--- src/rtl/eq_pkg.sv ---
// rtl/eq_pkg.sv - shared state type and default timing for the FIR sequencer
package eq_pkg;

    // Default number of FIR taps, i.e. cycles of sequencing per sample.
    localparam int SEQ_LEN_DEF   = 1021;
    // Default sample-queue read latency before the run starts.
    localparam int START_DLY_DEF = 1;
    // Default ROM plus MAC pipeline depth after the run ends.
    localparam int FLUSH_DEF     = 2;

    typedef enum logic [2:0] {
        ST_IDLE  = 3'd0,
        ST_WAIT  = 3'd1,
        ST_RUN   = 3'd2,
        ST_FLUSH = 3'd3,
        ST_LATCH = 3'd4
    } seq_state_t;

    // A sample arriving in one of these states cannot be taken and is lost.
    function automatic logic state_is_busy(input seq_state_t s);
        return (s == ST_WAIT) || (s == ST_RUN) || (s == ST_FLUSH);
    endfunction

endpackage

--- src/rtl/fir_sequencer.sv ---
// rtl/fir_sequencer.sv - per-sample run/flush/latch sequencing of the FIR band
module fir_sequencer
    import eq_pkg::*;
#(
    parameter int SEQ_LEN   = SEQ_LEN_DEF,
    parameter int START_DLY = START_DLY_DEF,
    parameter int FLUSH     = FLUSH_DEF
) (
    input  logic               clk,
    input  logic               rst_n,
    input  logic               valid_rise,
    input  logic               queue_full,
    input  logic               clr_ovr,
    input  logic signed [15:0] filt_L_in,
    input  logic signed [15:0] filt_R_in,
    output logic               sequencing,
    output logic signed [15:0] lft_out,
    output logic signed [15:0] rht_out,
    output logic               out_valid,
    output logic               overrun
);

    // One counter serves every timed phase; it holds (remaining cycles - 1).
    localparam int CNT_W = $clog2(SEQ_LEN + 1);

    localparam logic [CNT_W-1:0] RUN_LOAD   = CNT_W'(SEQ_LEN - 1);
    localparam logic [CNT_W-1:0] WAIT_LOAD  = CNT_W'(START_DLY - 1);
    localparam logic [CNT_W-1:0] FLUSH_LOAD = CNT_W'(FLUSH - 1);
    localparam logic [CNT_W-1:0] CNT_ONE    = CNT_W'(1);

    seq_state_t       r_state;
    logic [CNT_W-1:0] r_cnt;
    logic             w_accept;
    logic             w_cnt_done;

    // A sample only counts when the queue is primed.
    assign w_accept   = valid_rise && queue_full;
    assign w_cnt_done = (r_cnt == '0);

    // Phase sequencer: state, phase counter and all registered outputs except overrun.
    always_ff @(posedge clk or negedge rst_n) begin
        if (!rst_n) begin
            r_state    <= ST_IDLE;
            r_cnt      <= '0;
            sequencing <= 1'b0;
            out_valid  <= 1'b0;
            lft_out    <= '0;
            rht_out    <= '0;
        end else begin
            out_valid <= 1'b0;
            case (r_state)
                ST_IDLE: begin
                    if (w_accept) begin
                        if (START_DLY == 0) begin
                            r_state    <= ST_RUN;
                            r_cnt      <= RUN_LOAD;
                            sequencing <= 1'b1;
                        end else begin
                            r_state <= ST_WAIT;
                            r_cnt   <= WAIT_LOAD;
                        end
                    end
                end
                ST_WAIT: begin
                    if (w_cnt_done) begin
                        r_state    <= ST_RUN;
                        r_cnt      <= RUN_LOAD;
                        sequencing <= 1'b1;
                    end else begin
                        r_cnt <= r_cnt - CNT_ONE;
                    end
                end
                ST_RUN: begin
                    if (w_cnt_done) begin
                        r_state    <= ST_FLUSH;
                        r_cnt      <= FLUSH_LOAD;
                        sequencing <= 1'b0;
                    end else begin
                        r_cnt <= r_cnt - CNT_ONE;
                    end
                end
                ST_FLUSH: begin
                    if (w_cnt_done) begin
                        r_state <= ST_LATCH;
                        r_cnt   <= '0;
                    end else begin
                        r_cnt <= r_cnt - CNT_ONE;
                    end
                end
                ST_LATCH: begin
                    // Pipeline has drained; capture results and let a waiting
                    // sample start straight away instead of dropping it.
                    lft_out   <= filt_L_in;
                    rht_out   <= filt_R_in;
                    out_valid <= 1'b1;
                    if (w_accept) begin
                        if (START_DLY == 0) begin
                            r_state    <= ST_RUN;
                            r_cnt      <= RUN_LOAD;
                            sequencing <= 1'b1;
                        end else begin
                            r_state <= ST_WAIT;
                            r_cnt   <= WAIT_LOAD;
                        end
                    end else begin
                        r_state <= ST_IDLE;
                        r_cnt   <= '0;
                    end
                end
                default: begin
                    r_state    <= ST_IDLE;
                    r_cnt      <= '0;
                    sequencing <= 1'b0;
                end
            endcase
        end
    end

    // Sticky overrun: a lost sample sets it, and setting beats clearing.
    always_ff @(posedge clk or negedge rst_n) begin
        if (!rst_n) begin
            overrun <= 1'b0;
        end else if (w_accept && state_is_busy(r_state)) begin
            overrun <= 1'b1;
        end else if (clr_ovr) begin
            overrun <= 1'b0;
        end
    end

endmodule

--- config.mk ---
export PLATFORM = asap7
export DESIGN_NAME = fir_sequencer
export DESIGN_NICKNAME = d
export VERILOG_FILES = /design/src/rtl/eq_pkg.sv /design/src/rtl/fir_sequencer.sv
export SDC_FILE = /design/constraint.sdc
export NUM_CORES = 1
export LEC_CHECK = 0
export ABC_AREA = 1
export BUFFER_PORTS_ARGS = -buffer_cell BUFx3_ASAP7_75t_R
export CAP_MARGIN = 20
export CELL_PAD_IN_SITES_DETAIL_PLACEMENT = 1
export CELL_PAD_IN_SITES_GLOBAL_PLACEMENT = 2
export CORE_MARGIN = 1.5
export CORE_UTILIZATION = 37
export CORNER = WC
export CTS_CLUSTER_DIAMETER = 20
export DETAILED_ROUTE_END_ITERATION = 12
export PLACE_DENSITY_LB_ADDON = 0.1
export SLEW_MARGIN = 20
export SYNTH_ARGS = -nofsm -noshare
export SYNTH_HDL_FRONTEND = slang
export SYNTH_SLANG_ARGS = --single-unit
--- constraint.sdc ---
# times in ps, capacitances in fF
create_clock -name clk -period 1130 [get_ports clk]
set_clock_uncertainty 20 [all_clocks]
set_input_delay 169.5 -clock clk [delete_from_list [all_inputs] [get_ports clk]]
set_output_delay 169.5 -clock clk [all_outputs]
set_load 5 [all_outputs]
==> results.py, run 1 <==
metrics = {
    "pwr": {
        "ir_worst_vdd_mv": 0.368,
        "power-per-cell-area_nw_per_um2": 1030,
        "p_leak_uw": 0.588,
        "design_power_total_uw": 48.1,
    },
    "logic_synthesis": {
        "syn-instance-count": 257,
        "postSynth.topFlopCell": "DFFASRHQNx1_ASAP7_75t_R",
        "synth.yosys.seq_area_share": 0.502,
        "yosys.area.top_type": "DFFASRHQNx1_ASAP7_75t_R",
        "synthDistinctLibCells": 29,
        "syn-cell-area_um2": 36.2,
        "synthesis.area_per_instance_um2": 0.141,
        "yosysMostFrequentCell": "INVx1_ASAP7_75t_R",
        "ys_top_cells_by_area": "DFFASRHQNx1_ASAP7_75t_R (50%), NOR2x1_ASAP7_75t_R (8.9%), AO21x1_ASAP7_75t_R (8.7%)",
        "ys_async_sr_fraction": 1.00,
        "ys_seq_elements": 48,
        "post-synth-top-area-fraction": 0.502,
        "most_used_standard_cells_in_the_synthesized_netlist": "INVx1_ASAP7_75t_R (53), DFFASRHQNx1_ASAP7_75t_R (48), NOR2x1_ASAP7_75t_R (37), AO21x1_ASAP7_75t_R (36), NAND2x1_ASAP7_75t_R (18)",
        "ys.warnings.count": 1,
    },
    "timing": {
        "final.period_utilization": 0.412,
        "period_minus_slack_ps": 466,
        "report.final.hold_viol_count": 0,
        "finalHoldWorstSlack_ps": 60.6,
        "worst-slew-pin-transition_ps": 228,
        "setup_total_negative_slack_ps": 0,
        "slew_headroom": 0.286,
        "rsz0062_at_grt": "false",
        "final-max-slew-violation-count": 0,
        "fmax_ghz": 2.15,
        "setup-violations-final": 0,
    },
    "drt": {
        "dr_total_vias": 2461,
        "m4_length_um": 48,
        "m3_length_um": 340,
        "remaining_drc_errors": 0,
        "route.antenna.remaining_nets": 0,
        "detail_route.wl_per_cell_um": 1.67,
        "m2Wirelength_um": 318,
        "detailedRoute.firstPassIterationCount": 2,
        "detail_route.wirelength_um": 750,
        "drt_iter0_drc": 50,
        "routed_via_density": 5.49,
    },
    "place": {
        "placed_area_um2": 45.9,
        "gp_congestion": 0.512,
        "numPortBuffers": 71,
        "dpl.hpwl_um": 570,
    },
    "final_layout": {
        "nNetsFinal": 412,
        "drive_gt1_frac": 0.277,
        "antenna_cells": 0,
        "layout.core_utilization": 0.487,
        "flow.area_growth_from_synthesis_pct": 28.5,
        "layout.cell_area.non_filler_um2": 46.6,
    },
    "grt": {
        "grt_max_degree": 49,
        "grt.total_usage": 0.0568,
        "grt_pass1_wl_mm": 1.22,
        "gr-total-overflow": 0,
        "number_of_global_route_vias_before_repair": 2439,
    },
    "die": {
        "std_cell_rows": 36,
        "horiz_die_dim_um": 12.9,
        "chipHeight_um": 12.9,
        "die_area_um2": 166,
        "io_pins": 72,
        "core_area_um2": 95.5,
        "starting_utilization_of_the_core_area": 0.379,
    },
    "worst_setup_path": {
        "cp_capture_type": "register",
        "path_class": "register to register",
        "minimum_setup_slack_among_reg_to_reg_paths_ps": 664,
        "timing.critical_path.fanout_max": 10,
        "cp_data_required_time_ps": 1169,
        "r2r.worst_path.cells": 6,
        "reg2reg_to": "r_state[1]$_DFFE_PN0P_",
        "setup.worst_path.start": "r_state[2]$_DFFE_PN0P_",
        "arrival_ps": 504,
        "critical_path.startpoint_type": "register",
        "timing.rr.start": "r_state[2]$_DFFE_PN0P_",
    },
    "clock_network": {
        "cts-hold-fix-buffers": 0,
        "cts_tree": "done",
        "htree_levels": 2,
        "post-cts-setup-buffers": 0,
        "post_cts_resized": 0,
        "clk_transition_reported_paths_ps": 68,
        "cts_buffer_depth": 2,
        "cts.sinks": 48,
        "clk_root_buffer_cell": "BUFx2_ASAP7_75t_R",
        "cts-buffers-inserted": 5,
        "worst_skew_pair.late_latency_ps": 84,
    },
    "hold_path": {
        "worst_hold_path.endpoint": "overrun$_DFFE_PN0P_",
        "worst_hold_path_type": "register to register",
        "hold-path-cell-count": 1,
        "timing.hold.worst.start": "overrun$_DFFE_PN0P_",
    },
    "run_status": {
        "outcome": "finished clean",
    },
    "flow_run": {
        "cap_viol_max_count": 0,
    },
}
cells by family (layout without fill, tap and decap cells):
family,Yosys count,in the layout,synth area share
flip-flops,48,48,0.502
AND/OR/NAND/NOR,79,79,0.218
other,1,48,0.00121
AO/OA/AOI/OAI,60,60,0.165
XOR/XNOR,5,5,0.0221
buffers and inverters,64,136,0.0918
worst max-delay path by stage:
stage | to | slack [ps] | depth (start not counted)
3_3_place_gp | sequencing$_DFFE_PN0P_ | 683 | 6
5_1_grt | r_state[1]$_DFFE_PN0P_ | 639 | 6
2_1_floorplan | sequencing$_DFFE_PN0P_ | 735 | 6
6_report | r_state[1]$_DFFE_PN0P_ | 664 | 6
4_1_cts | r_state[1]$_DFFE_PN0P_ | 657 | 6
3_5_place_dp | sequencing$_DFFE_PN0P_ | 670 | 6
power breakdown:
| group | internal [µW] | switching, µW | leakage [µW] | total, µW |
|---|---|---|---|---|
| Clock | 6.97 | 12.5 | 0.0104 | 19.5 |
| Combinational | 2.00 | 2.40 | 0.481 | 4.89 |
| Sequential | 23.5 | 0.0529 | 0.0974 | 23.7 |
placed cells by master (no fill, tap or decap), drive strengths merged:
cell	netlist	layout
OR3	1	1
TIEHI	1	48
OR4	5	5
XOR2	4	4
NOR3	1	1
DFFASRHQN	48	48
NAND2	22	22
OAI22	1	1
NOR2	39	39
OAI21	13	13
AO22	1	1
XNOR2	1	1
INV	55	56
AND3	2	2
AND2	6	6
BUF	9	80
NAND3	3	3
AOI21	7	7
AO21	37	37
OA21	1	1
state kept, by name (all words and copies together), names as in the netlist:
register,flops
lft_out,16
out_valid,1
overrun,1
r_cnt,10
r_state,3
rht_out,16
sequencing,1
per-stage QoR:
step / worst slack (ps) / std cells
2_1_floorplan: 735 / 304
3_3_place_gp: 683 / 440
3_5_place_dp: 670 / 440
4_1_cts: 657 / 448
5_1_grt: 639 / 448
6_report: 664 / 448
routing by layer:
| metal | share of wire | global-route usage | vias to the layer above |
|---|---|---|---|
| M1 | - | - | 970 |
| M2 | 0.42 | 0.133 | 1342 |
| M3 | 0.45 | 0.106 | 102 |
| M4 | 0.064 | 0.0172 | 47 |
| M5 | 0.056 | 0.0234 | 0 |
| M6 | 0 | 0 | 0 |
| M7 | 0 | 0 | - |
critical path, stage by stage (launching register included):
cell and delay (ps):
DFFASRHQNx1_ASAP7_75t_R 132, INVx3_ASAP7_75t_R 35, AO21x1_ASAP7_75t_R 100, NOR2x1_ASAP7_75t_R 63, NAND2x2_ASAP7_75t_R 44, NAND2x2_ASAP7_75t_R 24
OAI21x1_ASAP7_75t_R 20
final cells by class:
class	count	area (µm²)
flip-flops and latches	48	18.2
tie cells	48	2.10
inverters	55	2.45
fillers	674	49.0
clock inverters	1	0.0875
clock buffers	7	0.612
multi-input cells	144	14.7
well taps	72	2.10
repair buffers	73	6.36
(Power assumes the default switching activity.)
==> run 2, diff against run 1 <==
- CORE_UTILIZATION: 37 -> 31
- clock period: 1130 -> 370 ps (I/O delays scaled with it)
==> run 2 against run 1 <==
  * Clock power rose to 3.4 times the previous value
  * Sequential power increased to 3.0 times the previous value
  * Largest power group unchanged
  * Via count rose by 15%
  * Worst hold slack got worse by 58 ps
  * Critical path depth unchanged
  * Global-route usage is 0.12 points lower
  * Non-clock buffer count is 95 higher
==> results.py, run 2 (same netlist as run 1, synthesis figures left out) <==
metrics = {
    "run_status": {
        "outcome": "finished clean",
    },
    "worst_setup_path": {
        "timing.critical_path.fanout_max": 3,
        "critical_path.startpoint_type": "register",
        "path_class": "register to register",
        "arrival_ps": 406,
        "crit_family": "flip-flops",
        "crit_path_cell_trace": "NAND2x1, NOR2x2, BUFx3, NAND3x1, XNOR2x2, OAI21x1",
        "critical_path.slowest_cell": "DFFASRHQNx1_ASAP7_75t_R",
        "critical-path-max-stage-delay_ps": 104,
        "cp_capture_type": "register",
        "cp_data_required_time_ps": 408,
        "minimum_setup_slack_among_reg_to_reg_paths_ps": 3,
        "worst-path-buf-inv": 1,
    },
    "final_layout": {
        "antenna_cells": 0,
        "layout_top_registers": "lft_out x16, rht_out x16, r_cnt x10",
        "drive_gt1_frac": 0.423,
        "most_frequent_cells_in_the_layout": "BUFx2_ASAP7_75t_R (88), BUFx3_ASAP7_75t_R (77), INVx1_ASAP7_75t_R (53), DFFASRHQNx1_ASAP7_75t_R (48), TIEHIx1_ASAP7_75t_R (48)",
        "mostFrequentLayoutCell": "BUFx2_ASAP7_75t_R",
        "flow.area_growth_from_synthesis_pct": 49.2,
        "layout.core_utilization": 0.478,
        "finalNonFillerCells": 548,
        "nNetsFinal": 507,
    },
    "die": {
        "std_cell_rows": 39,
        "die_area_um2": 191,
        "core_area_um2": 113,
        "io_pins": 72,
        "chipHeight_um": 13.8,
        "starting_utilization_of_the_core_area": 0.320,
        "horiz_die_dim_um": 13.8,
    },
    "drt": {
        "detail_route.wirelength_um": 855,
        "routed_via_density": 5.15,
        "detail_route.wl_per_cell_um": 1.56,
        "dr_total_vias": 2821,
        "route.antenna.remaining_nets": 0,
        "drt_iter0_drc": 57,
        "top_layer": "M5",
        "detailedRoute.firstPassIterationCount": 4,
        "m2Wirelength_um": 354,
        "remaining_drc_errors": 0,
        "m3_length_um": 417,
        "m4_length_um": 48,
    },
    "timing": {
        "finalHoldWorstSlack_ps": 2.91,
        "finalWorstSetupSlack_ps": 2.57,
        "rsz0062_at_grt": "true",
        "slew_headroom": 0.287,
        "final-max-slew-violation-count": 0,
        "fmax_ghz": 2.72,
        "final.period_utilization": 0.993,
        "period_minus_slack_ps": 367,
        "setup-violations-final": 0,
        "worst-slew-pin-transition_ps": 228,
        "report.final.hold_viol_count": 0,
    },
    "pwr": {
        "power-per-cell-area_nw_per_um2": 3000,
        "ir_worst_vdd_mv": 1.72,
        "net_switching_power_of_the_design_uw": 48.4,
        "intPower_uw": 113,
        "clock_power_share": 0.408,
        "power.combinational.fraction": 0.147,
        "netSwitchingFraction": 0.299,
        "p_leak_uw": 0.727,
        "power.share.sequential": 0.445,
    },
    "clock_network": {
        "cts.sinks": 48,
        "clk_transition_reported_paths_ps": 41,
        "clk_root_buffer_cell": "BUFx4_ASAP7_75t_R",
        "worst_skew_pair.late_latency_ps": 84,
        "cts-buffers-inserted": 5,
        "htree_levels": 2,
        "cts_tree": "done",
        "cts_buffer_depth": 2,
    },
    "grt": {
        "grt_max_degree": 49,
        "grt_pass1_wl_mm": 1.41,
        "gr-total-overflow": 0,
        "number_of_global_route_vias_before_repair": 2962,
        "grt.total_usage": 0.0556,
    },
    "hold_path": {
        "worst_hold_path_type": "primary input to async pin",
    },
    "place": {
        "gp_congestion": 0.511,
        "dp.cells": 469,
        "dpl.hpwl_um": 620,
        "numPortBuffers": 71,
        "dpl_worst_slack_ps": -7.05,
    },
    "flow_run": {
        "cap_viol_max_count": 0,
    },
}
## run 2: metrics by stage
step           total power (µW)  cell area (µm²)  TNS, ps
2_1_floorplan              78.6             38.3     -108
3_3_place_gp               88.6             47.9   -0.762
3_5_place_dp               88.5             47.9    -18.5
4_1_cts                     164             53.7        0
5_1_grt                     169             54.0    -60.3
6_report                    162             54.0        0
## run 2: metal layers
| metal | vias up | track usage |
|---|---|---|
| M7 | - | 0 |
| M2 | 1514 | 0.118 |
| M3 | 107 | 0.115 |
| M5 | 0 | 0.0203 |
| M4 | 41 | 0.0174 |
| M1 | 1159 | - |
| M6 | 0 | 0 |
## run 2: worst paths after layout
check / from / end / depth (start not counted)
setup / recovery: r_cnt[5]$_DFFE_PN0P_ / r_cnt[9]$_DFFE_PN0P_ / 6
hold / removal: rst_n / lft_out[0]$_DFFE_PN0P_ / 2
setup reg to reg: r_cnt[5]$_DFFE_PN0P_ / r_cnt[9]$_DFFE_PN0P_ / 6
hold reg to reg: sequencing$_DFFE_PN0P_ / sequencing$_DFFE_PN0P_ / 2
max in group asynchronous: rst_n / lft_out[11]$_DFFE_PN0P_ / 2
min in group clk: queue_full / overrun$_DFFE_PN0P_ / 4
## run 2: area by class of cell
cell class | count | area [µm²]
clock buffers | 6 | 0.685
inverters | 55 | 2.45
clock inverters | 1 | 0.102
well taps | 78 | 2.27
flip-flops and latches | 48 | 18.2
multi-input cells | 144 | 14.7
tie cells | 48 | 2.10
repair buffers | 168 | 13.6
fillers | 833 | 59.1
## run 2: repair_timing
item                       CTS  global route
hold endpoints to repair    81             2
setup buffers                2             2
pin swaps                    4             4
hold buffers                66             2
setup endpoints to repair    8            12
resized for setup            4             3
## run 2: power groups by stage
stage	registers, µW	logic (µW)	clock network [µW]
after floorplan	74.5	4.05	0
after global placement	74.6	14.0	0
after detailed placement	74.6	14.0	0
after CTS	72.1	23.4	68.7
after global routing	72.1	25.2	72.0
final	72.2	23.8	66.0
==> run 3, diff against run 2 <==
- CORE_ASPECT_RATIO: unset -> 0.5
- RECOVER_POWER: unset -> 50
==> run 3 against run 2 <==
  * Clock-buffer cell count unchanged
  * Flip-flop and latch count is the same
  * Combinational power grew 2%
  * Critical path type unchanged
  * Final cell count down 3.3%
  * First-iteration DRC count shrank 23%
  * Non-clock buffer count is 5 higher
  * Wire length grew 3.5%
  * Register-to-register slack improved by 3 ps
  * Via count grew 1.1%
==> results.py, run 3 (same netlist as run 1, synthesis figures left out) <==
metrics = {
    "worst_setup_path": {
        "path_class": "register to register",
        "cp_data_required_time_ps": 410,
        "critical_path.startpoint_type": "register",
        "timing.critical_path.fanout_max": 5,
        "arrival_ps": 404,
        "cp_capture_type": "register",
    },
    "run_status": {
        "outcome": "finished clean",
    },
    "die": {
        "horiz_die_dim_um": 18.3,
        "chipHeight_um": 10.6,
        "die_area_um2": 195,
        "core_area_um2": 111,
        "starting_utilization_of_the_core_area": 0.326,
        "std_cell_rows": 27,
        "io_pins": 72,
    },
    "drt": {
        "dr_total_vias": 2851,
        "drt_iter0_drc": 44,
        "detailedRoute.firstPassIterationCount": 3,
        "remaining_drc_errors": 0,
        "route.antenna.remaining_nets": 0,
        "detail_route.wirelength_um": 885,
        "detail_route.wl_per_cell_um": 1.67,
        "routed_via_density": 5.38,
    },
    "final_layout": {
        "mostFrequentLayoutCell": "BUFx2_ASAP7_75t_R",
        "layout_top_registers": "lft_out x16, rht_out x16, r_cnt x10",
        "layout.core_utilization": 0.486,
        "nNetsFinal": 512,
        "antenna_cells": 0,
        "layout.cell_area.non_filler_um2": 53.9,
        "flow.area_growth_from_synthesis_pct": 48.8,
        "drive_gt1_frac": 0.431,
        "most_frequent_cells_in_the_layout": "BUFx2_ASAP7_75t_R (100), BUFx3_ASAP7_75t_R (68), INVx1_ASAP7_75t_R (53), DFFASRHQNx1_ASAP7_75t_R (48), TIEHIx1_ASAP7_75t_R (48)",
    },
    "clock_network": {
        "cts_tree": "done",
        "htree_levels": 2,
        "clk_root_buffer_cell": "BUFx4_ASAP7_75t_R",
        "cts-buffers-inserted": 5,
        "worst_skew_pair.late_latency_ps": 85,
        "clk_transition_reported_paths_ps": 43,
        "cts.sinks": 48,
        "cts_buffer_depth": 2,
    },
    "pwr": {
        "power.combinational.fraction": 0.145,
        "net_switching_power_of_the_design_uw": 51.9,
        "power.share.sequential": 0.432,
        "power-per-cell-area_nw_per_um2": 3090,
        "netSwitchingFraction": 0.311,
        "p_leak_uw": 0.733,
        "ir_worst_vdd_mv": 1.28,
        "intPower_uw": 114,
        "clock_power_share": 0.422,
    },
    "grt": {
        "grt.total_usage": 0.0562,
        "number_of_global_route_vias_before_repair": 3025,
        "gr-total-overflow": 0,
        "grt_pass1_wl_mm": 1.43,
        "grt_max_degree": 49,
    },
    "timing": {
        "fmax_ghz": 2.74,
        "rsz0062_at_grt": "true",
        "final-max-slew-violation-count": 0,
        "setup_total_negative_slack_ps": 0,
        "setup-violations-final": 0,
        "worst-slew-pin-transition_ps": 160,
        "report.final.hold_viol_count": 0,
        "slew_headroom": 0.500,
        "final.period_utilization": 0.986,
        "period_minus_slack_ps": 365,
        "finalWorstSetupSlack_ps": 5.15,
    },
    "place": {
        "placed_area_um2": 47.4,
        "dpl_worst_slack_ps": -4.73,
        "gp_congestion": 0.529,
        "dpl.hpwl_um": 648,
        "numPortBuffers": 71,
    },
    "flow_run": {
        "cap_viol_max_count": 0,
    },
    "hold_path": {
        "worst_hold_path_type": "primary input to register",
    },
}
## run 3: cell types whose count changed in the layout (fill, tap and decap cells not counted)
| cell | delta |
|---|---|
| AO21x2_ASAP7_75t_R | -1 |
| AO21x1_ASAP7_75t_R | +1 |
| BUFx2_ASAP7_75t_R | +12 |
| NAND3x1_ASAP7_75t_R | -1 |
| INVx3_ASAP7_75t_R | +1 |
| BUFx6f_ASAP7_75t_R | +2 |
| NAND3x2_ASAP7_75t_R | +1 |
| BUFx3_ASAP7_75t_R | -9 |
## run 3: per-layer routing
layer	share of wire	track usage	vias to the layer above	wire (µm)
M2	0.40	0.116	1519	351
M3	0.49	0.120	112	433
M5	0.059	0.0189	0	52
M1	-	-	1169	-
M6	0	0	0	0
M7	0	0	-	0
M4	0.055	0.0180	51	49
## run 3: critical path, stage by stage, from the launching register on
cell                     delay (ps)
DFFASRHQNx1_ASAP7_75t_R         114
NAND2x2_ASAP7_75t_R              36
NOR2x2_ASAP7_75t_R               35
BUFx6f_ASAP7_75t_R               39
NAND3x2_ASAP7_75t_R              19
XNOR2x2_ASAP7_75t_R              58
OAI21x1_ASAP7_75t_R              18
## run 3: path summary, 6_finish.rpt
path	start	to	slack, ps	depth (start not counted)
min in group asynchronous	rst_n	rht_out[1]$_DFFE_PN0P_	17	4
max	r_cnt[1]$_DFFE_PN0P_	r_cnt[9]$_DFFE_PN0P_	5	6
max reg2reg	r_cnt[1]$_DFFE_PN0P_	r_cnt[9]$_DFFE_PN0P_	5	6
min reg2reg	sequencing$_DFFE_PN0P_	sequencing$_DFFE_PN0P_	87	2
min	queue_full	overrun$_DFFE_PN0P_	8	4
max in group asynchronous	rst_n	sequencing$_DFFE_PN0P_	69	6
## run 3: through the flow
| step | hold slack [ps] | instances | total power (µW) |
|---|---|---|---|
| 2_1_floorplan | 7.25 | 304 | 78.6 |
| 3_3_place_gp | 48.1 | 448 | 88.5 |
| 3_5_place_dp | 49.0 | 448 | 88.6 |
| 4_1_cts | 0.515 | 522 | 169 |
| 5_1_grt | 9.67 | 530 | 174 |
| 6_report | 8.38 | 530 | 167 |
## run 3: timing repair
action,CTS,global route
hold buffers,66,4
setup endpoints to repair,6,21
pin swaps,3,5
resized for setup,4,4
endpoints found under the hold margin,81,15
setup buffers,0,2
## run 3: final cells by class
class                   count  area (µm²)
inverters                  55        2.45
well taps                  54        1.57
clock buffers               6       0.685
multi-input cells         144        14.8
tie cells                  48        2.10
flip-flops and latches     48        18.2
fillers                   805        57.1
repair buffers            173        13.9
clock inverters             2       0.175
## run 3: power groups by stage
| stage | logic [µW] | clock network, µW | registers (µW) |
|---|---|---|---|
| floorplan | 4.05 | 0 | 74.5 |
| global placement | 14.0 | 0 | 74.6 |
| detailed placement | 14.0 | 0 | 74.6 |
| CTS | 23.5 | 73.2 | 72.1 |
| global route | 25.8 | 75.9 | 72.0 |
| finish | 24.3 | 70.4 | 72.1 |
